This design was run with a modified .lib file in place of the original IHP SG13G2 PDK's. Gate delays, capacitances and power were changed (see the excerpt below), so these are not the results of the original IHP SG13G2. The PDK's .lef, .gds and wire RC files are unchanged.

<file path="src/rtl/JZJCoreFTypes.sv">
// Shared JZJCoreF type/constant package.
// Holds the default debounce depth used by the port input conditioner.
package JZJCoreFTypes;

    // Default number of consecutive differing samples needed to accept a new pin level.
    localparam int PORT_INPUT_DEFAULT_DEBOUNCE = 16;

endpackage : JZJCoreFTypes

</file>
<file path="src/rtl/port_input_conditioner_if.sv">
// Signal bundle between external pins / port registers and the input conditioner.
// master: the side that drives the pins and the edge-clear port register.
// slave:  the conditioner itself.
interface port_input_conditioner_if #(
    parameter int WIDTH = 32
);
    logic [WIDTH-1:0] rawInput;
    logic [WIDTH-1:0] edgeClear;
    logic [WIDTH-1:0] levelOut;
    logic [WIDTH-1:0] risingOut;
    logic [WIDTH-1:0] fallingOut;
    logic             anyChange;

    modport master (
        output rawInput,
        output edgeClear,
        input  levelOut,
        input  risingOut,
        input  fallingOut,
        input  anyChange
    );

    modport slave (
        input  rawInput,
        input  edgeClear,
        output levelOut,
        output risingOut,
        output fallingOut,
        output anyChange
    );

endinterface : port_input_conditioner_if

</file>
<file path="src/rtl/port_input_bit.sv">
// Single-bit input conditioner: synchroniser chain, optional debounce counter,
// sticky rising/falling flags with a level-sensitive clear, and a change strobe.
// Build option: PORT_INPUT_DEBOUNCE_EN enables the debounce counter; without it the
// synchronised level is accepted every cycle.
module port_input_bit
    import JZJCoreFTypes::*;
#(
    parameter int SYNC_STAGES     = 2,
    parameter int DEBOUNCE_CYCLES = PORT_INPUT_DEFAULT_DEBOUNCE
) (
    input  logic clock,
    input  logic reset,
    input  logic raw_i,
    input  logic edge_clear_i,
    output logic level_o,
    output logic rise_o,
    output logic fall_o,
    output logic change_o
);

    if (SYNC_STAGES < 2 || DEBOUNCE_CYCLES < 1) begin : g_bad_params
        $error("port_input_bit: SYNC_STAGES must be >= 2 and DEBOUNCE_CYCLES >= 1");
    end

    logic [SYNC_STAGES-1:0] sync_q;
    logic                   sync;
    logic                   stable_q, stable_d;
    logic                   rise_q, rise_d;
    logic                   fall_q, fall_d;

    assign sync = sync_q[SYNC_STAGES-1];

    // Shift the asynchronous pin through the synchroniser chain.
    always_ff @(posedge clock or posedge reset) begin
        // NOTE: sequential state uses <= so every flop samples pre-edge values; = here would collapse the chain.
        if (reset) sync_q <= '0;
        else       sync_q <= {sync_q[SYNC_STAGES-2:0], raw_i};
    end

    // Sticky edge flags: clear wins over a simultaneous set.
    always_comb begin
        // NOTE: every output gets a default first so no path leaves it unassigned (no inferred latch).
        rise_d = rise_q;
        fall_d = fall_q;
        if (edge_clear_i) begin
            rise_d = 1'b0;
            fall_d = 1'b0;
        end else begin
            if (stable_d && !stable_q) rise_d = 1'b1;
            if (!stable_d && stable_q) fall_d = 1'b1;
        end
    end

`ifdef PORT_INPUT_DEBOUNCE_EN
    localparam int               CNT_W    = $clog2(DEBOUNCE_CYCLES + 1);
    localparam logic [CNT_W-1:0] CNT_LAST = CNT_W'(DEBOUNCE_CYCLES - 1);

    logic [CNT_W-1:0] cnt_q, cnt_d;

    // Accept a new level only after DEBOUNCE_CYCLES consecutive differing samples.
    always_comb begin
        stable_d = stable_q;
        cnt_d    = '0;
        if (sync != stable_q) begin
            if (cnt_q == CNT_LAST) stable_d = sync;
            else                   cnt_d    = cnt_q + 1'b1;
        end
    end

    // Debounce counter register.
    always_ff @(posedge clock or posedge reset) begin
        if (reset) cnt_q <= '0;
        else       cnt_q <= cnt_d;
    end
`else
    // Without debounce the synchronised level is taken directly every cycle.
    assign stable_d = sync;
`endif

    // Debounced level and sticky flag registers.
    always_ff @(posedge clock or posedge reset) begin
        if (reset) begin
            stable_q <= 1'b0;
            rise_q   <= 1'b0;
            fall_q   <= 1'b0;
        end else begin
            stable_q <= stable_d;
            rise_q   <= rise_d;
            fall_q   <= fall_d;
        end
    end

    assign level_o  = stable_q;
    assign rise_o   = rise_q;
    assign fall_o   = fall_q;
    assign change_o = stable_d ^ stable_q;

endmodule : port_input_bit

</file>
<file path="src/rtl/port_input_conditioner.sv">
// Conditions WIDTH asynchronous pins for the memory-mapped input ports:
// per-bit synchronise + debounce, sticky edge capture, and a one-cycle anyChange pulse.
// Build option: PORT_INPUT_DEBOUNCE_EN (see port_input_bit) enables debouncing.
module port_input_conditioner
    import JZJCoreFTypes::*;
#(
    parameter int WIDTH           = 32,
    parameter int SYNC_STAGES     = 2,
    parameter int DEBOUNCE_CYCLES = PORT_INPUT_DEFAULT_DEBOUNCE
) (
    input  logic                    clock,
    input  logic                    reset,
    port_input_conditioner_if.slave bus
);

    logic [WIDTH-1:0] level;
    logic [WIDTH-1:0] rise;
    logic [WIDTH-1:0] fall;
    logic [WIDTH-1:0] change;
    logic             any_change_q;

    for (genvar i = 0; i < WIDTH; i++) begin : g_bit
        port_input_bit #(
            .SYNC_STAGES     (SYNC_STAGES),
            .DEBOUNCE_CYCLES (DEBOUNCE_CYCLES)
        ) u_bit (
            .clock        (clock),
            .reset        (reset),
            .raw_i        (bus.rawInput[i]),
            .edge_clear_i (bus.edgeClear[i]),
            .level_o      (level[i]),
            .rise_o       (rise[i]),
            .fall_o       (fall[i]),
            .change_o     (change[i])
        );
    end

    // Register the OR of per-bit updates so the pulse aligns with the new levelOut.
    always_ff @(posedge clock or posedge reset) begin
        if (reset) any_change_q <= 1'b0;
        else       any_change_q <= |change;
    end

    assign bus.levelOut   = level;
    assign bus.risingOut  = rise;
    assign bus.fallingOut = fall;
    assign bus.anyChange  = any_change_q;

endmodule : port_input_conditioner

</file>
<file path="src/flat_wrapper.sv">
// flat-port wrapper written by rule: the top's interface ports become plain ports
module port_input_conditioner_flat import JZJCoreFTypes::*;
#(
    parameter int WIDTH           = 32,
    parameter int SYNC_STAGES     = 2,
    parameter int DEBOUNCE_CYCLES = PORT_INPUT_DEFAULT_DEBOUNCE
)
  (clock, reset, bus_rawInput, bus_edgeClear, bus_levelOut, bus_risingOut, bus_fallingOut, bus_anyChange);
  port_input_conditioner_if #(.WIDTH(WIDTH)) bus_i ();
  input  logic clock;
  input  logic reset;
  input wire logic [$bits(bus_i.rawInput)-1:0] bus_rawInput;
  input wire logic [$bits(bus_i.edgeClear)-1:0] bus_edgeClear;
  output wire logic [$bits(bus_i.levelOut)-1:0] bus_levelOut;
  output wire logic [$bits(bus_i.risingOut)-1:0] bus_risingOut;
  output wire logic [$bits(bus_i.fallingOut)-1:0] bus_fallingOut;
  output wire logic [$bits(bus_i.anyChange)-1:0] bus_anyChange;
  assign bus_i.rawInput = bus_rawInput;
  assign bus_i.edgeClear = bus_edgeClear;
  assign bus_levelOut = bus_i.levelOut;
  assign bus_risingOut = bus_i.risingOut;
  assign bus_fallingOut = bus_i.fallingOut;
  assign bus_anyChange = bus_i.anyChange;
  port_input_conditioner #(.WIDTH(WIDTH), .SYNC_STAGES(SYNC_STAGES), .DEBOUNCE_CYCLES(DEBOUNCE_CYCLES)) u_core (.clock(clock), .reset(reset), .bus(bus_i));
endmodule
</file>
<file path="config.mk">
export PLATFORM = ihp-sg13g2
export DESIGN_NAME = port_input_conditioner_flat
export DESIGN_NICKNAME = d
export VERILOG_FILES = /design/src/rtl/JZJCoreFTypes.sv /design/src/rtl/port_input_conditioner_if.sv /design/src/rtl/port_input_bit.sv /design/src/rtl/port_input_conditioner.sv /design/src/flat_wrapper.sv
export SDC_FILE = /design/constraint.sdc
export NUM_CORES = 1
export LEC_CHECK = 0
export BUFFER_PORTS_ARGS = -buffer_cell sg13g2_buf_2
export CAP_MARGIN = 0
export CELL_PAD_IN_SITES_DETAIL_PLACEMENT = 1
export CELL_PAD_IN_SITES_GLOBAL_PLACEMENT = 2
export CORE_ASPECT_RATIO = 1.1
export CORE_MARGIN = 24
export CORE_UTILIZATION = 29
export CTS_CLUSTER_DIAMETER = 150
export DETAILED_ROUTE_END_ITERATION = 8
export LIB_FILES = /design/modified/sg13g2_stdcell_typ_1p20V_25C.lib
export PLACE_DENSITY = 0.67
export SLEW_MARGIN = 20
export SYNTH_ARGS = -nofsm -noshare
export SYNTH_HDL_FRONTEND = slang
export SYNTH_SLANG_ARGS = --single-unit
</file>
<file path="constraint.sdc">
create_clock -name clock -period 3.6 [get_ports clock]
set_input_delay 0.18 -clock clock [delete_from_list [all_inputs] [get_ports clock]]
set_output_delay 0.18 -clock clock [all_outputs]
set_load 0.1 [all_outputs]
</file>
<file path="ihp-sg13g2_excerpts/config.mk">
# Some lines of ihp-sg13g2/config.mk
# The design's config.mk overrides what is set with ?=.
export DONT_USE_CELLS += \
sg13g2_lgcp_1 \
sg13g2_sighold \
sg13g2_slgcp_1 \
sg13g2_dfrbp_2
export IO_PLACER_V ?= Metal2
export IO_PLACER_H ?= Metal3
export MIN_ROUTING_LAYER    ?= Metal2
export MAX_ROUTING_LAYER    ?= Metal5
</file>
<file path="ihp-sg13g2_excerpts/tech.lef">
# Some lines of ihp-sg13g2/lef/sg13g2_tech.lef
LAYER Metal2
  TYPE ROUTING ;
  DIRECTION VERTICAL ;
  PITCH 0.48 ;
  WIDTH 0.20 ;
END Metal2
LAYER Metal3
  TYPE ROUTING ;
  DIRECTION HORIZONTAL ;
  PITCH 0.42 ;
  WIDTH 0.20 ;
END Metal3
LAYER Metal4
  TYPE ROUTING ;
  DIRECTION VERTICAL ;
  PITCH 0.48 ;
  WIDTH 0.20 ;
END Metal4
LAYER Metal5
  TYPE ROUTING ;
  DIRECTION HORIZONTAL ;
  PITCH 0.42 ;
  WIDTH 0.20 ;
END Metal5
# Some lines of ihp-sg13g2/lef/sg13g2_stdcell.lef
SITE CoreSite
  CLASS CORE ;
  SIZE 0.48 BY 3.78 ;
END CoreSite
</file>
<file path="ihp-sg13g2_excerpts/setRC.tcl">
# Some lines of ihp-sg13g2/setRC.tcl
# Resistance in kohm and capacitance in pF, per um of wire. Final timing uses extracted values instead.
set_layer_rc -layer Metal2 -resistance 2.53519E-03 -capacitance 1.69121E-04
set_layer_rc -layer Metal3 -resistance 1.54329E-03 -capacitance 1.82832E-04
set_layer_rc -layer Metal4 -resistance 6.31424E-04 -capacitance 1.66454E-04
set_layer_rc -layer Metal5 -resistance 6.84051E-04 -capacitance 8.57431E-05
set_wire_rc -signal -resistance 2.07259E-03 -capacitance 1.73072E-04
set_wire_rc -clock -resistance 2.48603E-03 -capacitance 1.44812E-04
</file>
<file path="ihp-sg13g2_excerpts/modified/cells.lib">
/* modified .lib: these are not the original PDK's values */
/* Excerpt of the modified library that the flow read. Cells: for some kinds of gate, the type with
   the most total area after synthesis (run 1). Some cells of the worst setup path after synthesis
   (run 1) are included. Some of that path's arcs have their delay table, with only the index points
   near the path's slews and loads. Of an arc's conditions, only those that set its delay on the
   path are kept. Further tables are examples, with their first few index points only. Other cells,
   attributes and tables are omitted. */
/* /design/modified/sg13g2_stdcell_typ_1p20V_25C.lib (modified) */
library (sg13g2_stdcell_typ_1p20V_25C) {
  delay_model : table_lookup;
  capacitive_load_unit (1,pf);
  leakage_power_unit : "1pW";
  time_unit : "1ns";
  voltage_unit : "1V";
  input_threshold_pct_fall : 50;
  input_threshold_pct_rise : 50;
  nom_voltage : 1.2;
  output_threshold_pct_fall : 50;
  output_threshold_pct_rise : 50;
  slew_lower_threshold_pct_fall : 20;
  slew_lower_threshold_pct_rise : 20;
  slew_upper_threshold_pct_fall : 80;
  slew_upper_threshold_pct_rise : 80;
  power_lut_template (POWER_7x7ds1) {
    variable_1 : input_transition_time;
    variable_2 : total_output_net_capacitance;
  }
  lu_table_template (TIMING_DELAY_7x7ds1) {
    variable_1 : input_net_transition;
    variable_2 : total_output_net_capacitance;
  }
  power_lut_template (passive_POWER_7x1ds1) {
    variable_1 : input_transition_time;
  }
  cell (sg13g2_a21oi_1) {
    area : 9.072;
    cell_leakage_power : 45.7908;
    pin (Y) {
      direction : "output";
      function : "!((A1*A2)+B1)";
      timing () {
        related_pin : "A1";
        timing_sense : negative_unate;
        timing_type : combinational;
        cell_rise (TIMING_DELAY_7x7ds1) {
          index_1 ("0.0186, 0.0966, 0.174");
          index_2 ("0.001, 0.0234, 0.039");
          values ( \
            "0.0272079, 0.103648, 0.155867", \
            "0.0421357, 0.122474, 0.174939", \
            "0.0503072, 0.138302, 0.191435" \
          );
        }
      }
      internal_power () {
        related_pin : "B1";
        rise_power (POWER_7x7ds1) {
          index_1 ("0.0186, 0.0966, 0.174");
          index_2 ("0.001, 0.0234, 0.039");
          values ( \
            "0.00240321, 0.0028827, 0.00283847", \
            "0.00233951, 0.00261601, 0.00266748", \
            "0.00250454, 0.00253398, 0.00259774" \
          );
        }
      }
    }
    pin (A1) {
      direction : "input";
      capacitance : 0.00385782;
      rise_capacitance : 0.00382198;
      fall_capacitance : 0.00389366;
    }
    pin (A2) {
      direction : "input";
      capacitance : 0.00390335;
      rise_capacitance : 0.00396265;
      fall_capacitance : 0.00384404;
    }
    pin (B1) {
      direction : "input";
      capacitance : 0.00368421;
      rise_capacitance : 0.00377446;
      fall_capacitance : 0.00359397;
    }
  }
  cell (sg13g2_buf_1) {
    area : 7.2576;
    cell_leakage_power : 79.4282;
    pin (X) {
      direction : "output";
      function : "A";
      timing () {
        related_pin : "A";
        timing_sense : positive_unate;
        timing_type : combinational;
        cell_rise (TIMING_DELAY_7x7ds1) {
          index_1 ("0.0186, 0.0966, 0.174");
          index_2 ("0.001, 0.0234");
          values ( \
            "0.0323056, 0.0749548", \
            "0.0539333, 0.0969982", \
            "0.0674622, 0.111006" \
          );
        }
      }
      internal_power () {
        related_pin : "A";
        rise_power (POWER_7x7ds1) {
          index_1 ("0.0186, 0.0966");
          index_2 ("0.001, 0.0234");
          values ( \
            "0.00777161, 0.00832921", \
            "0.00740255, 0.00785959" \
          );
        }
      }
    }
    pin (A) {
      direction : "input";
      capacitance : 0.00271607;
      rise_capacitance : 0.00275128;
      fall_capacitance : 0.00268086;
    }
  }
  cell (sg13g2_dfrbpq_1) {
    area : 48.9888;
    cell_leakage_power : 275.679;
    pin (Q) {
      direction : "output";
      function : "IQ";
      timing () {
        related_pin : "CLK";
        timing_sense : non_unate;
        timing_type : rising_edge;
        cell_rise (TIMING_DELAY_7x7ds1) {
          index_1 ("0.0186, 0.0966");
          index_2 ("0.001, 0.0234, 0.039");
          values ( \
            "0.128176, 0.181676, 0.217195", \
            "0.158984, 0.212956, 0.24857" \
          );
        }
      }
    }
    pin (CLK) {
      direction : "input";
      capacitance : 0.00335131;
      rise_capacitance : 0.00359291;
      fall_capacitance : 0.00306944;
      internal_power () {
        rise_power (passive_POWER_7x1ds1) {
          index_1 ("0.0186, 0.0966, 0.174");
          values ( \
            "0.0164597, 0.0158841, 0.0159235" \
          );
        }
      }
    }
    pin (D) {
      direction : "input";
      capacitance : 0.00171774;
      rise_capacitance : 0.00170553;
      fall_capacitance : 0.00172996;
    }
    pin (RESET_B) {
      direction : "input";
      capacitance : 0.00615486;
      rise_capacitance : 0.00616687;
      fall_capacitance : 0.00614484;
    }
    ff (IQ,IQN) {
      clear : "RESET_B'";
      clocked_on : "CLK";
      next_state : "D";
    }
  }
  cell (sg13g2_inv_1) {
    area : 5.4432;
    cell_leakage_power : 28.9815;
    pin (Y) {
      direction : "output";
      function : "!(A)";
      timing () {
        related_pin : "A";
        timing_sense : negative_unate;
        timing_type : combinational;
        cell_rise (TIMING_DELAY_7x7ds1) {
          index_1 ("0.0186, 0.0966");
          index_2 ("0.001, 0.0234, 0.039");
          values ( \
            "0.0156292, 0.0645216, 0.0973841", \
            "0.0302734, 0.096808, 0.13098" \
          );
        }
      }
    }
    pin (A) {
      direction : "input";
      capacitance : 0.00412913;
      rise_capacitance : 0.00420365;
      fall_capacitance : 0.00405462;
    }
  }
  cell (sg13g2_nand2b_1) {
    area : 9.072;
    cell_leakage_power : 52.7334;
    pin (Y) {
      direction : "output";
      function : "!(!A_N*B)";
    }
    pin (A_N) {
      direction : "input";
      capacitance : 0.00239913;
      rise_capacitance : 0.00243115;
      fall_capacitance : 0.00236712;
    }
    pin (B) {
      direction : "input";
      capacitance : 0.00323715;
      rise_capacitance : 0.00336377;
      fall_capacitance : 0.00311053;
    }
  }
  cell (sg13g2_nand3_1) {
    area : 9.072;
    pin (Y) {
      direction : "output";
      function : "!(A*B*C)";
      timing () {
        related_pin : "B";
        timing_sense : negative_unate;
        timing_type : combinational;
        cell_fall (TIMING_DELAY_7x7ds1) {
          index_1 ("0.0186, 0.0966, 0.174");
          index_2 ("0.001, 0.0234");
          values ( \
            "0.0463839, 0.164119", \
            "0.0689918, 0.194067", \
            "0.0839001, 0.221512" \
          );
        }
      }
    }
    pin (A) {
      direction : "input";
      capacitance : 0.00308135;
      rise_capacitance : 0.00311984;
      fall_capacitance : 0.00304287;
    }
    pin (B) {
      direction : "input";
      capacitance : 0.00322015;
      rise_capacitance : 0.00333295;
      fall_capacitance : 0.00310735;
    }
    pin (C) {
      direction : "input";
      capacitance : 0.00318771;
      rise_capacitance : 0.00331727;
      fall_capacitance : 0.00305816;
    }
  }
  cell (sg13g2_nand4_1) {
    area : 10.8864;
    pin (Y) {
      direction : "output";
      function : "!(A*B*C*D)";
      timing () {
        related_pin : "D";
        timing_sense : negative_unate;
        timing_type : combinational;
        cell_fall (TIMING_DELAY_7x7ds1) {
          index_1 ("0.0186, 0.0966, 0.174");
          index_2 ("0.001, 0.0234");
          values ( \
            "0.072172, 0.226974", \
            "0.0946508, 0.252287", \
            "0.110055, 0.272689" \
          );
        }
      }
    }
    pin (A) {
      direction : "input";
      capacitance : 0.003072;
      rise_capacitance : 0.00310564;
      fall_capacitance : 0.00303835;
    }
    pin (B) {
      direction : "input";
      capacitance : 0.00322106;
      rise_capacitance : 0.00332447;
      fall_capacitance : 0.00311765;
    }
    pin (C) {
      direction : "input";
      capacitance : 0.0032411;
      rise_capacitance : 0.00335811;
      fall_capacitance : 0.0031241;
    }
    pin (D) {
      direction : "input";
      capacitance : 0.00320929;
      rise_capacitance : 0.00333976;
      fall_capacitance : 0.00307884;
    }
  }
  cell (sg13g2_nor2_1) {
    area : 7.2576;
    cell_leakage_power : 45.6079;
    pin (Y) {
      direction : "output";
      function : "!(A+B)";
    }
    pin (A) {
      direction : "input";
      capacitance : 0.00322312;
      rise_capacitance : 0.00319291;
      fall_capacitance : 0.00325333;
    }
    pin (B) {
      direction : "input";
      capacitance : 0.0030942;
      rise_capacitance : 0.00317234;
      fall_capacitance : 0.00301606;
    }
  }
  cell (sg13g2_nor4_1) {
    area : 10.8864;
    pin (Y) {
      direction : "output";
      function : "!(A+B+C+D)";
      timing () {
        related_pin : "A";
        timing_sense : negative_unate;
        timing_type : combinational;
        cell_rise (TIMING_DELAY_7x7ds1) {
          index_1 ("0.0186, 0.0966, 0.174");
          index_2 ("0.001, 0.0234");
          values ( \
            "0.117029, 0.386428", \
            "0.142573, 0.41276", \
            "0.159592, 0.432262" \
          );
        }
      }
    }
    pin (A) {
      direction : "input";
      capacitance : 0.00316595;
      rise_capacitance : 0.00312954;
      fall_capacitance : 0.00320236;
    }
    pin (B) {
      direction : "input";
      capacitance : 0.00318318;
      rise_capacitance : 0.0031735;
      fall_capacitance : 0.00319285;
    }
    pin (C) {
      direction : "input";
      capacitance : 0.00315067;
      rise_capacitance : 0.00316534;
      fall_capacitance : 0.00313599;
    }
    pin (D) {
      direction : "input";
      capacitance : 0.00300255;
      rise_capacitance : 0.00309993;
      fall_capacitance : 0.00290517;
    }
  }
  cell (sg13g2_xnor2_1) {
    area : 14.5152;
    cell_leakage_power : 105.174;
    pin (Y) {
      direction : "output";
      function : "!(A^B)";
      timing () {
        related_pin : "A";
        timing_sense : positive_unate;
        timing_type : combinational;
        when : "B";
        cell_rise (TIMING_DELAY_7x7ds1) {
          index_1 ("0.0186, 0.0966, 0.174");
          index_2 ("0.001, 0.0234");
          values ( \
            "0.0415671, 0.0803147", \
            "0.0592287, 0.0985376", \
            "0.0713098, 0.111252" \
          );
        }
      }
    }
    pin (A) {
      direction : "input";
      capacitance : 0.00787051;
      rise_capacitance : 0.00791697;
      fall_capacitance : 0.00782404;
    }
    pin (B) {
      direction : "input";
      capacitance : 0.00712363;
      rise_capacitance : 0.00715345;
      fall_capacitance : 0.00709381;
    }
  }
}
</file>
Results with the modified .lib:
Yosys cells after proc, flatten, opt, wreduce, memory -nomap -nowiden
Index checks and enable logic that the tools add are counted.
Widths: inputs -> output; s select.
Word-level totals
  output and inout bits: 97
  register bits: 161
Operators by class
  multiplexer cells: 128
  reduce and logical (&&, ||, !) cells: 193
  bitwise gates (word level): 32
Operators with widths (number)
  $mux 1: 128
  $reduce_bool 2->1: 64
  $logic_and 1x1->1: 64
  $logic_not 1->1: 64
  $reduce_or 32->1: 1
  $xor 1x1->1: 32

Depth between registers and ports, before layout
Gate-level depths: netlist (run 1).
  depth after elaboration: 4
  gate-level depth with buffers: 4

Cells and area by module
Synthesis (run 1) repeated with hierarchy kept, for this count alone.
Second synthesis, totals
  cells, all modules: 429
  area total of the unflattened synthesis: 10002.8 um2
Modules (own cells, without submodules)
  port_input_bit: instances 32, area an instance 304.8 um2, cells an instance 13, seq. area each 244.9 um2
  port_input_conditioner: instances 1, area an instance 248.6 um2, cells an instance 13, seq. area each 49.0 um2

Worst setup path after synthesis (run 1)
No wires, ideal clock.
  path type: register -> register
  from: register u_core.g_bit[27].u_bit.stable_q
  to: register u_core.any_change_q, in the netlist u_core.bus.anyChange
  required time: 3496 ps
  period minus slack after synthesis: 656 ps
  path slack: 2944 ps
  path buffers: 0
  stages on the path, launching flop included: 5
  library setup time: 104 ps
  arrival time: 552 ps
  cell sequence: dfrbpq_1 -> xnor2_1 -> nand4_1 -> nor4_1 -> nand3_1
Between the ends
  longest elaborated chain between the ends: 2
RTL lines
  start: declaration: RTL line port_input_bit.sv:27  | logic stable_q, stable_d;
  start signal: assignment: RTL line port_input_bit.sv:87  | stable_q <= stable_d;
  $xor 1x1->1: RTL line port_input_bit.sv:96  | assign change_o = stable_d ^ stable_q;
  $reduce_or 32->1: RTL line port_input_conditioner.sv:41  | else any_change_q <= |change;
  end signal: assignment: RTL line port_input_conditioner.sv:41
  end: declaration: RTL line port_input_conditioner.sv:20  | logic any_change_q;
No other way between the ends.
A chain may end at the register's enable or synchronous reset.

Final worst setup path (run 1)
  from: register u_core.g_bit[25].u_bit.stable_q
  to: register u_core.any_change_q, in the netlist u_core.bus.anyChange
Between the ends
  longest elaborated chain between the ends: 2
RTL lines (RTL line)
  start: declaration: port_input_bit.sv:27
  start signal: assignment: port_input_bit.sv:87
  $xor 1x1->1: port_input_bit.sv:96
  $reduce_or 32->1: port_input_conditioner.sv:41
No other way between the ends.

The excerpt's cells in the synthesized netlist (run 1)
Instances and area
  dfrbpq_1: number 161, area of all instances 7887.2 um2
  buf_1: number 96, area of all instances 696.7 um2
  a21oi_1: number 64, area of all instances 580.6 um2
  inv_1: number 65, area of all instances 353.8 um2
  nor2_1: number 42, area of all instances 304.8 um2
  xnor2_1: number 21, area of all instances 304.8 um2
  nand2b_1: number 22, area of all instances 199.6 um2
  nand4_1: number 10, area of all instances 108.9 um2
  nor4_1: number 2, area of all instances 21.8 um2
  nand3_1: number 2, area of all instances 18.1 um2
  types not in the excerpt (1): number 1, area of all instances 9.1 um2
  all cells: number 486, area of all instances 10485.4 um2

Worst setup path after synthesis (run 1), arc by arc
No wires, ideal clock.
Launch
  path type: register -> register
  clock arrival at the launching flip-flop: 0.0000 ns
Arcs
  dfrbpq_1: timing arc CLK to Q, edges rise to rise, input slew 0.0000 ns, output load 0.0187 pF, cell delay 0.1630 ns, output arrival 0.1630 ns
  xnor2_1: timing arc A to Y, edges rise to rise, input slew 0.0698 ns, output load 0.0033 pF, cell delay 0.0572 ns, output arrival 0.2202 ns
  nand4_1: timing arc D to Y, edges rise to fall, input slew 0.0371 ns, output load 0.0032 pF, cell delay 0.0928 ns, output arrival 0.3130 ns
  nor4_1: timing arc A to Y, edges fall to rise, input slew 0.0664 ns, output load 0.0033 pF, cell delay 0.1608 ns, output arrival 0.4738 ns
  nand3_1: timing arc B to Y, edges rise to fall, input slew 0.1239 ns, output load 0.0017 pF, cell delay 0.0785 ns, output arrival 0.5523 ns
End of the path
  arrival time: 0.5523 ns
  required time: 3.4959 ns
  path slack: 2.9436 ns

Results with the modified .lib:
==> results of run 1 <==
[state kept, by name (all words and copies together), names as in the netlist]
register,cells
u_core.g_bit.u_bit.fall_o,32
u_core.g_bit.u_bit.rise_o,32
u_core.g_bit.u_bit.level_o,32
u_core.bus.anyChange,1
u_core.g_bit.u_bit.sync_q,64
[worst register-to-register path, stage by stage (launching register included)]
cell and delay [ns]:
dfrbpq_1 0.19, xnor2_1 0.07, nand4_1 0.18, nor4_1 0.30, nand3_1 0.11
[cell families after synthesis]
family / synth area share (%)
XOR/XNOR: 2.91
AO/OA/AOI/OAI: 5.54
flip-flops: 75.2
buffers and inverters: 10.0
AND/OR/NAND/NOR: 6.32
[routing by layer]
metal / GRT usage (%) / share of wire [%]
Metal5: 0 / 0
Metal4: 0.0535 / 0.47
Metal3: 8.17 / 44
Metal2: 12.6 / 56
[power breakdown]
group | switching [mW] | total, mW | internal (mW)
combinational | 0.313 | 0.459 | 0.146
sequential | 0.0454 | 3.76 | 3.72
clock | 0.662 | 2.46 | 1.79
[synth_stat cells (all sizes together)]
| library cell | n | area (um^2) |
|---|---|---|
| buf | 96 | 697 |
| nand2b | 22 | 200 |
| nand4 | 10 | 109 |
| nor2 | 42 | 305 |
| nor3 | 1 | 9.07 |
| nand3 | 2 | 18.1 |
| a21oi | 64 | 581 |
| dfrbpq | 161 | 7890 |
| inv | 65 | 354 |
| xnor2 | 21 | 305 |
| nor4 | 2 | 21.8 |
[metrics by stage]
step,utilization (%),hold slack [ns]
floorplan,-,0.151
global placement,32.2,0.151
detailed placement,32.2,0.152
CTS,38.2,0.00187
global route,38.3,0.000988
finish,38.3,0.0218
[final cells by class]
type	count	area, um^2	area share (%)
Clock buffer	50	1510	11.1
Multi-Input combinational cell	164	1550	11.4
Sequential cell	161	7890	57.9
Timing Repair Buffer	229	2330	17.1
Inverter	65	354	2.60
[timing repair]
| item | 4_1_cts | 5_1_grt |
|---|---|---|
| hold buffers | 39 | 2 |
| endpoints found under the hold margin | 41 | 2 |
| resized for setup | 0 | 0 |
[worst max path at each step]
stage / start / end / slack (ns) / cells after the start
3_5_place_dp: u_core.g_bit[25].u_bit.level_o$_DFF_PP0_ / u_core.bus.anyChange$_DFF_PP0_ / 2.49 / 4
3_3_place_gp: u_core.g_bit[16].u_bit.level_o$_DFF_PP0_ / u_core.bus.anyChange$_DFF_PP0_ / 2.50 / 4
4_1_cts: u_core.g_bit[25].u_bit.level_o$_DFF_PP0_ / u_core.bus.anyChange$_DFF_PP0_ / 2.49 / 4
2_1_floorplan: reset / u_core.bus.anyChange$_DFF_PP0_ / 0.81 / 1
6_report: u_core.g_bit[25].u_bit.level_o$_DFF_PP0_ / u_core.bus.anyChange$_DFF_PP0_ / 2.64 / 4
5_1_grt: u_core.g_bit[23].u_bit.level_o$_DFF_PP0_ / u_core.bus.anyChange$_DFF_PP0_ / 2.43 / 4
==> flow_summary.ini, run 1 <==
[finish]
final_cells = 669
final_common_cell = buf_2
layout_common_cells = buf_2 (163), dfrbpq_1 (161), inv_1 (65)
area_delta_synth_final_pct = 30.0
drive_gt1_share_pct = 31.7
nNetsFinal = 736
fillCellCount = 2329
n_antenna_cell = 0
final_area_um2 = 13600

[outcome]
status = complete, but fails checks
violations = fanout limit

[timing]
fmax_mhz = 1040
setup_viol = 0
drv_slew = 0
clock_skew_ns = 0.00412
fin_crit_ns = 0.959
drv_fanout = 1
finalHoldViolations = 0
max_slew_margin_pct = 89.1
fin_setup_tns_ns = 0
tightest_slew_ns = 0.273
setup_slack_ns = 2.64
period_share_pct = 26.7
rsz0062_at_grt = false

[drt]
wl_metal4_um = 99
routed_wl_um = 21200
firstDrtPassIters = 4
drt-metal2-wl_um = 11800
drc = 0
drt.antenna.violating_nets = 0
metal3_length_um = 9260
detail_route.wl_per_cell_um = 31.6
route.detailed.vias_per_inst = 5.38
first_iter_violations = 110
vias = 3596

[worst_setup_path]
rr_worst_depth = 4
r2r-start = u_core.g_bit[25].u_bit.level_o$_DFF_PP0_
r2r-end = u_core.bus.anyChange$_DFF_PP0_
worstPathCellList = xnor2_1, nand4_1, nor4_1, nand3_1
crit_buf_inv = 0
cp_top_family = simple AND/OR/NAND/NOR gates
start_kind = flip-flop
critPathMaxStageDelay_ns = 0.30
cp_data_required_time_ns = 3.73
crit_path_max_fanout = 4
worstSetupPathType = reg -> reg
crit_path_end_kind = flip-flop
worstPathArrival_ns = 1.09
r2r_setup_slack_ns = 2.64
crit_slowest_cell = nor4_1

[power]
finalPower_mw = 6.68
peakVddDrop_mv = 4.29
leakagePower_nw = 1070
p_per_area_nw_per_um2 = 490

[min_path]
holdCritPathClass = in -> reg
holdPathEnd = u_core.g_bit[5].u_bit.rise_o$_DFFE_PP0P_
min-delay-start = bus_edgeClear[5]
whs_path_depth = 2

[synth]
synth_nets = 552
ys_warn_count = 1
syn_inst = 486
netlist_area_um2 = 10500
syn_avg_cell_area_um2 = 21.6
yosysUniqueCellTypes = 11
yosysSeqAreaShare_pct = 75.2
synth-seq-cells = 161

[global_route]
grt_first_pass_wirelength_um = 31800
antenna_found_initial = 0
grtUsageTotal_pct = 5.09
grt_max_degree = 17
grt_pass1_vias = 4256
gr-total-overflow = 0

[clock_network]
clk_latency_ns = 0.24
clk_pin_slew_worst_paths_ns = 0.02
clk_path_buf_depth = 3
numCtsBuffers = 49
clock_sinks = 161
cts_tree = built
cts_root_buffer = buf_8
cts_max_level = 5
cts_setup_buffers = 0

[floorplan]
core_region_area_um2 = 35600
die_w_um = 229
tap_cells = 0
fp.dieArea_um2 = 56700
initial_utilization_pct = 29.5
die_h_um = 247
ios = 163
num_rows = 52

[placed_design]
dpl_cell_area_um2 = 11400
io_buffer_count = 162
gp_congestion = 0.535
dp_worst_setup_slack_ns = 2.49
dp_hpwl_um = 16800
dp.cells = 578

[job]
max_cap_viol_count = 0
Note: power is estimated with default switching activity, not from simulation.
==> run 2: changes to the inputs <==
==> constraint.sdc (replaced) <==
create_clock -name clock -period 0.9 [get_ports clock]
set_input_delay 0.045 -clock clock [delete_from_list [all_inputs] [get_ports clock]]
set_output_delay 0.045 -clock clock [all_outputs]
set_load 0.1 [all_outputs]
Results with the modified .lib:
==> run 2 against run 1 <==
  * Cell count up 5.8%
  * Largest cell class unchanged
  * Combinational power rose to 4.3 times the previous value
  * The run still ends with fanout limit unresolved
  * Die area unchanged
  * Worst hold slack better by 0.084 ns
  * Flip-flop and latch count unchanged
  * First-iteration DRC count up 29%
  * Power rose to 4.0 times the previous value
==> flow_summary.ini, run 2 (same netlist as run 1, synthesis figures left out) <==
[floorplan]
num_rows = 52
initial_utilization_pct = 29.5
core_region_area_um2 = 35600
die_h_um = 247
tap_cells = 0
fp.dieArea_um2 = 56700
die_w_um = 229
ios = 163

[global_route]
gr-total-overflow = 0
grtUsageTotal_pct = 5.23
antenna_found_initial = 0
grt_first_pass_wirelength_um = 33000
grt_pass1_vias = 4375
grt_max_degree = 17

[drt]
first_iter_violations = 142
routed_wl_um = 21800
route.detailed.vias_per_inst = 5.26
drt.antenna.violating_nets = 0
detail_route.wl_per_cell_um = 30.7
firstDrtPassIters = 4
vias = 3726
drc = 0

[worst_setup_path]
cp_data_required_time_ns = 1.04
startpoint = u_core.g_bit[1].u_bit.level_o$_DFF_PP0_
r2r-end = u_core.bus.anyChange$_DFF_PP0_
crit_path_max_fanout = 4
r2r-start = u_core.g_bit[1].u_bit.level_o$_DFF_PP0_
r2r_setup_slack_ns = 0.11
crit_path_end_kind = flip-flop
rr_worst_depth = 5
cp-endpoint = u_core.bus.anyChange$_DFF_PP0_
critPathMaxStageDelay_ns = 0.19
worstPathArrival_ns = 0.93
crit_buf_inv = 1
cp_top_family = simple AND/OR/NAND/NOR gates
start_kind = flip-flop
worstSetupPathType = reg -> reg
worstPathCellList = xnor2_1, nand4_1, nor4_2, buf_1, nand3_1
crit_slowest_cell = dfrbpq_1
cp_num_cells = 5

[clock_network]
cts_max_level = 5
clock_sinks = 161
numCtsBuffers = 49
clk_pin_slew_worst_paths_ns = 0.02
cts_root_buffer = buf_8
clk_path_buf_depth = 3
clk_latency_ns = 0.24
cts_tree = built

[finish]
area_delta_synth_final_pct = 35.6
drive_gt1_share_pct = 34.7
largest_register_ff_count = 64
fin_util_pct = 40.0
fillCellCount = 2296
layout_common_cells = buf_2 (168), dfrbpq_1 (135), dlygate4sd3_1 (65)
largest-register = u_core.g_bit.u_bit.sync_q
final_common_cell = buf_2
nNetsFinal = 775
final_cells = 708
n_antenna_cell = 0
multi_input_area_um2 = 1560
final_area_um2 = 14200
seq_area_um2 = 7930

[placed_design]
io_buffer_count = 162
dpl_cell_area_um2 = 11500
dp.cells = 588
gp_congestion = 0.554
dp_hpwl_um = 16800
dp_worst_setup_slack_ns = -0.0959

[timing]
clock_skew_ns = 0.00274
tightest_slew_ns = 0.170
drv_fanout = 1
fin_setup_tns_ns = 0
fin_crit_ns = 0.791
drv_slew = 0
setup_slack_ns = 0.109
finalHoldViolations = 0
max_slew_margin_pct = 93.2
rsz0062_at_grt = false
period_share_pct = 87.9
fmax_mhz = 1260
setup_viol = 0
hold_slack_ns = 0.106

[power]
peakVddDrop_mv = 16.6
leakagePower_nw = 1050
p_per_area_nw_per_um2 = 1890
finalPower_mw = 26.9

[outcome]
status = complete, but fails checks
violations = fanout limit

[min_path]
holdCritPathClass = in -> reg

[job]
max_cap_viol_count = 0
## run 2: cell type report
class	instances	share of cell area [%]
clock buffer	50	10.6
inverter	65	2.53
multi-input combinational	164	11.0
sequential	161	55.8
timing repair buffer	268	20.1
## run 2: worst min path at each step
stage / startpoint / end / slack (ns) / cells after the start
6_report: bus_rawInput[17] / u_core.g_bit[17].u_bit.sync_q[0]$_DFF_PP0_ / 0.11 / 2
5_1_grt: bus_rawInput[15] / u_core.g_bit[15].u_bit.sync_q[0]$_DFF_PP0_ / 0.08 / 2
4_1_cts: bus_rawInput[2] / u_core.g_bit[2].u_bit.sync_q[0]$_DFF_PP0_ / 0.08 / 2
3_5_place_dp: bus_rawInput[17] / u_core.g_bit[17].u_bit.sync_q[0]$_DFF_PP0_ / 0.11 / 1
3_3_place_gp: bus_rawInput[12] / u_core.g_bit[12].u_bit.sync_q[0]$_DFF_PP0_ / 0.11 / 1
2_1_floorplan: bus_rawInput[0] / u_core.g_bit[0].u_bit.sync_q[0]$_DFF_PP0_ / 0.07 / 0
## run 2: per-layer routing
layer	track usage (%)	up-vias	wire, um
Metal5	0	-	0
Metal4	0	0	28
Metal3	8.39	8	9640
Metal2	13.0	1696	12100
Metal1	-	2022	-
## run 2: power breakdown
part           internal, mW  switching, mW  total [mW]
sequential             14.9          0.177        15.1
combinational         0.680           1.28        1.96
clock                  7.18           2.67        9.85
total                  22.8           4.13        26.9
## run 2: repair_timing
item,4_1_cts,5_1_grt
hold endpoints to repair,98,0
pin swaps,1,6
endpoints found under the setup margin,1,1
hold buffers,65,0
resized for setup,1,27
setup buffers,0,5
==> run 3: changes to the inputs <==
--- a/config.mk
+++ b/config.mk
@@ -11,11 +11,12 @@
 export CELL_PAD_IN_SITES_GLOBAL_PLACEMENT = 2
 export CORE_ASPECT_RATIO = 1.1
 export CORE_MARGIN = 24
-export CORE_UTILIZATION = 29
+export CORE_UTILIZATION = 36
 export CTS_CLUSTER_DIAMETER = 150
 export DETAILED_ROUTE_END_ITERATION = 8
 export LIB_FILES = /design/modified/sg13g2_stdcell_typ_1p20V_25C.lib
-export PLACE_DENSITY = 0.67
+export PLACE_DENSITY = 0.8
+export SKIP_LAST_GASP = 1
 export SLEW_MARGIN = 20
 export SYNTH_ARGS = -nofsm -noshare
 export SYNTH_HDL_FRONTEND = slang
Results with the modified .lib:
==> run 3 against run 2 <==
  * The run still ends with fanout limit unresolved
  * Register-to-register slack is essentially flat
  * Critical path depth stayed put
  * Global-route usage increased by 1.1 points
  * Routed wire length increased by 2.0%
  * Count of clock-buffer cells in the layout unchanged
  * Die area fell by 16%
  * Worst setup slack lost 0.0072 ns
  * Non-clock buffer count decreased by 6
==> flow_summary.ini, run 3 (same netlist as run 1, synthesis figures left out) <==
[global_route]
grt_pass1_vias = 4335
grt_first_pass_wirelength_um = 33400
grt_max_degree = 17
antenna_found_initial = 0
grtUsageTotal_pct = 6.33
gr-total-overflow = 0

[finish]
largest_register_ff_count = 64
layout_common_cells = buf_2 (169), dfrbpq_1 (148), dlygate4sd3_1 (65)
largest-register = u_core.g_bit.u_bit.sync_q
drive_gt1_share_pct = 33.2
n_antenna_cell = 0
final_common_cell = buf_2
area_delta_synth_final_pct = 34.8
final_cells = 702
fillCellCount = 1729
nNetsFinal = 769

[worst_setup_path]
crit_path_end_kind = flip-flop
worstSetupPathType = reg -> reg
cp_data_required_time_ns = 1.03
crit_path_max_fanout = 4
start_kind = flip-flop
worstPathArrival_ns = 0.93

[timing]
drv_slew = 0
setup_viol = 0
max_slew_margin_pct = 93.0
period_share_pct = 88.7
fin_setup_tns_ns = 0
rsz0062_at_grt = false
drv_fanout = 1
clock_skew_ns = 0.0240
finalHoldViolations = 0
fin_crit_ns = 0.798
tightest_slew_ns = 0.175
fmax_mhz = 1250
setup_slack_ns = 0.102

[power]
power.internal_mw = 22.7
p_sw_mw = 4.14
seqPwrFrac_pct = 56.1
pwr-share-comb_pct = 7.3
p_per_area_nw_per_um2 = 1900
peakVddDrop_mv = 17.5
netSwitchingFraction_pct = 15.4
leakagePower_nw = 701
clock_power_share_pct = 36.6

[clock_network]
cts_root_buffer = buf_8
clk_latency_ns = 0.26
clk_path_buf_depth = 3
cts_tree = built
clock_sinks = 161
clk_pin_slew_worst_paths_ns = 0.02
numCtsBuffers = 49
cts_max_level = 5

[outcome]
status = complete, but fails checks
violations = fanout limit

[placed_design]
dp_worst_setup_slack_ns = 0.0515
gp_congestion = 0.560
dp.cells = 586
dp_hpwl_um = 16300
io_buffer_count = 162

[drt]
detail_route.wl_per_cell_um = 31.6
first_iter_violations = 117
routed_wl_um = 22200
drc = 0
vias = 3771
route.detailed.vias_per_inst = 5.37
firstDrtPassIters = 4
drt.antenna.violating_nets = 0

[floorplan]
die_h_um = 227
initial_utilization_pct = 37.1
ios = 163
fp.dieArea_um2 = 47800
num_rows = 46
core_region_area_um2 = 28300
tap_cells = 0
die_w_um = 211

[min_path]
holdCritPathClass = in -> reg

[job]
max_cap_viol_count = 0
-- run 3: cell types whose count changed in the layout (fill, tap and decap cells not counted), sizes merged --
cell | before | now
buf | 253 | 247
-- run 3: repair_timing --
action	in CTS	in global routing
endpoints found under the setup margin	0	1
hold endpoints to repair	97	0
gates resized for setup	0	15
setup buffers	0	1
hold buffers	65	0
-- run 3: worst paths after layout --
kind | slack, ns | end | depth (start not counted) | from
worst min register to register | 0.15 | u_core.g_bit[5].u_bit.sync_q[1]$_DFF_PP0_ | 0 | u_core.g_bit[5].u_bit.sync_q[0]$_DFF_PP0_
worst max register to register | 0.10 | u_core.bus.anyChange$_DFF_PP0_ | 5 | u_core.g_bit[19].u_bit.level_o$_DFF_PP0_
max in group asynchronous | 0.33 | u_core.g_bit[11].u_bit.rise_o$_DFFE_PP0P_ | 5 | reset
min in group asynchronous | 0.24 | u_core.g_bit[20].u_bit.rise_o$_DFFE_PP0P_ | 3 | reset
worst min-delay path | 0.09 | u_core.g_bit[1].u_bit.sync_q[0]$_DFF_PP0_ | 2 | bus_rawInput[1]
worst max-delay path | 0.10 | u_core.bus.anyChange$_DFF_PP0_ | 5 | u_core.g_bit[19].u_bit.level_o$_DFF_PP0_
-- run 3: critical path, cell delays in order (launching register included) --
cell and delay [ns]:
dfrbpq_1 0.19, xnor2_1 0.07, nand4_1 0.14, nor4_2 0.16, buf_2 0.08, nand3_1 0.06
-- run 3: power by group through the flow --
stage	Combinational [mW]	Clock (mW)	Sequential [mW]
2_1_floorplan	1.33	0	15.1
3_3_place_gp	1.70	0	15.1
3_5_place_dp	1.73	0	15.1
4_1_cts	1.97	9.94	15.1
5_1_grt	2.05	10.3	15.1
6_report	1.96	9.85	15.1
-- run 3: layer usage --
metal / up-vias / wire length (um) / global-route usage [%]
Metal4: 0 / 41 / 0
Metal1: 2001 / - / -
Metal3: 16 / 9560 / 9.76
Metal5: - / 0 / 0
Metal2: 1754 / 12600 / 16.3
-- run 3: layout make-up --
class	count	area (um^2)	share of cell area [%]
multi-input combinational	164	1560	11.0
inverter	65	359	2.54
sequential	161	7910	56.0
clock buffer	50	1510	10.7
timing repair buffer	262	2800	19.8
-- run 3: through the flow --
step | hold WS [ns] | instance area [um^2] | power (mW) | utilization (%)
floorplan | 0.0714 | 10500 | 16.4 | -
global placement | 0.110 | 11500 | 16.8 | 40.7
detailed placement | 0.110 | 11500 | 16.8 | 40.7
CTS | 0.0849 | 14100 | 27.0 | 49.8
global route | 0.0189 | 14100 | 27.5 | 50.0
finish | 0.0945 | 14100 | 26.9 | 50.0
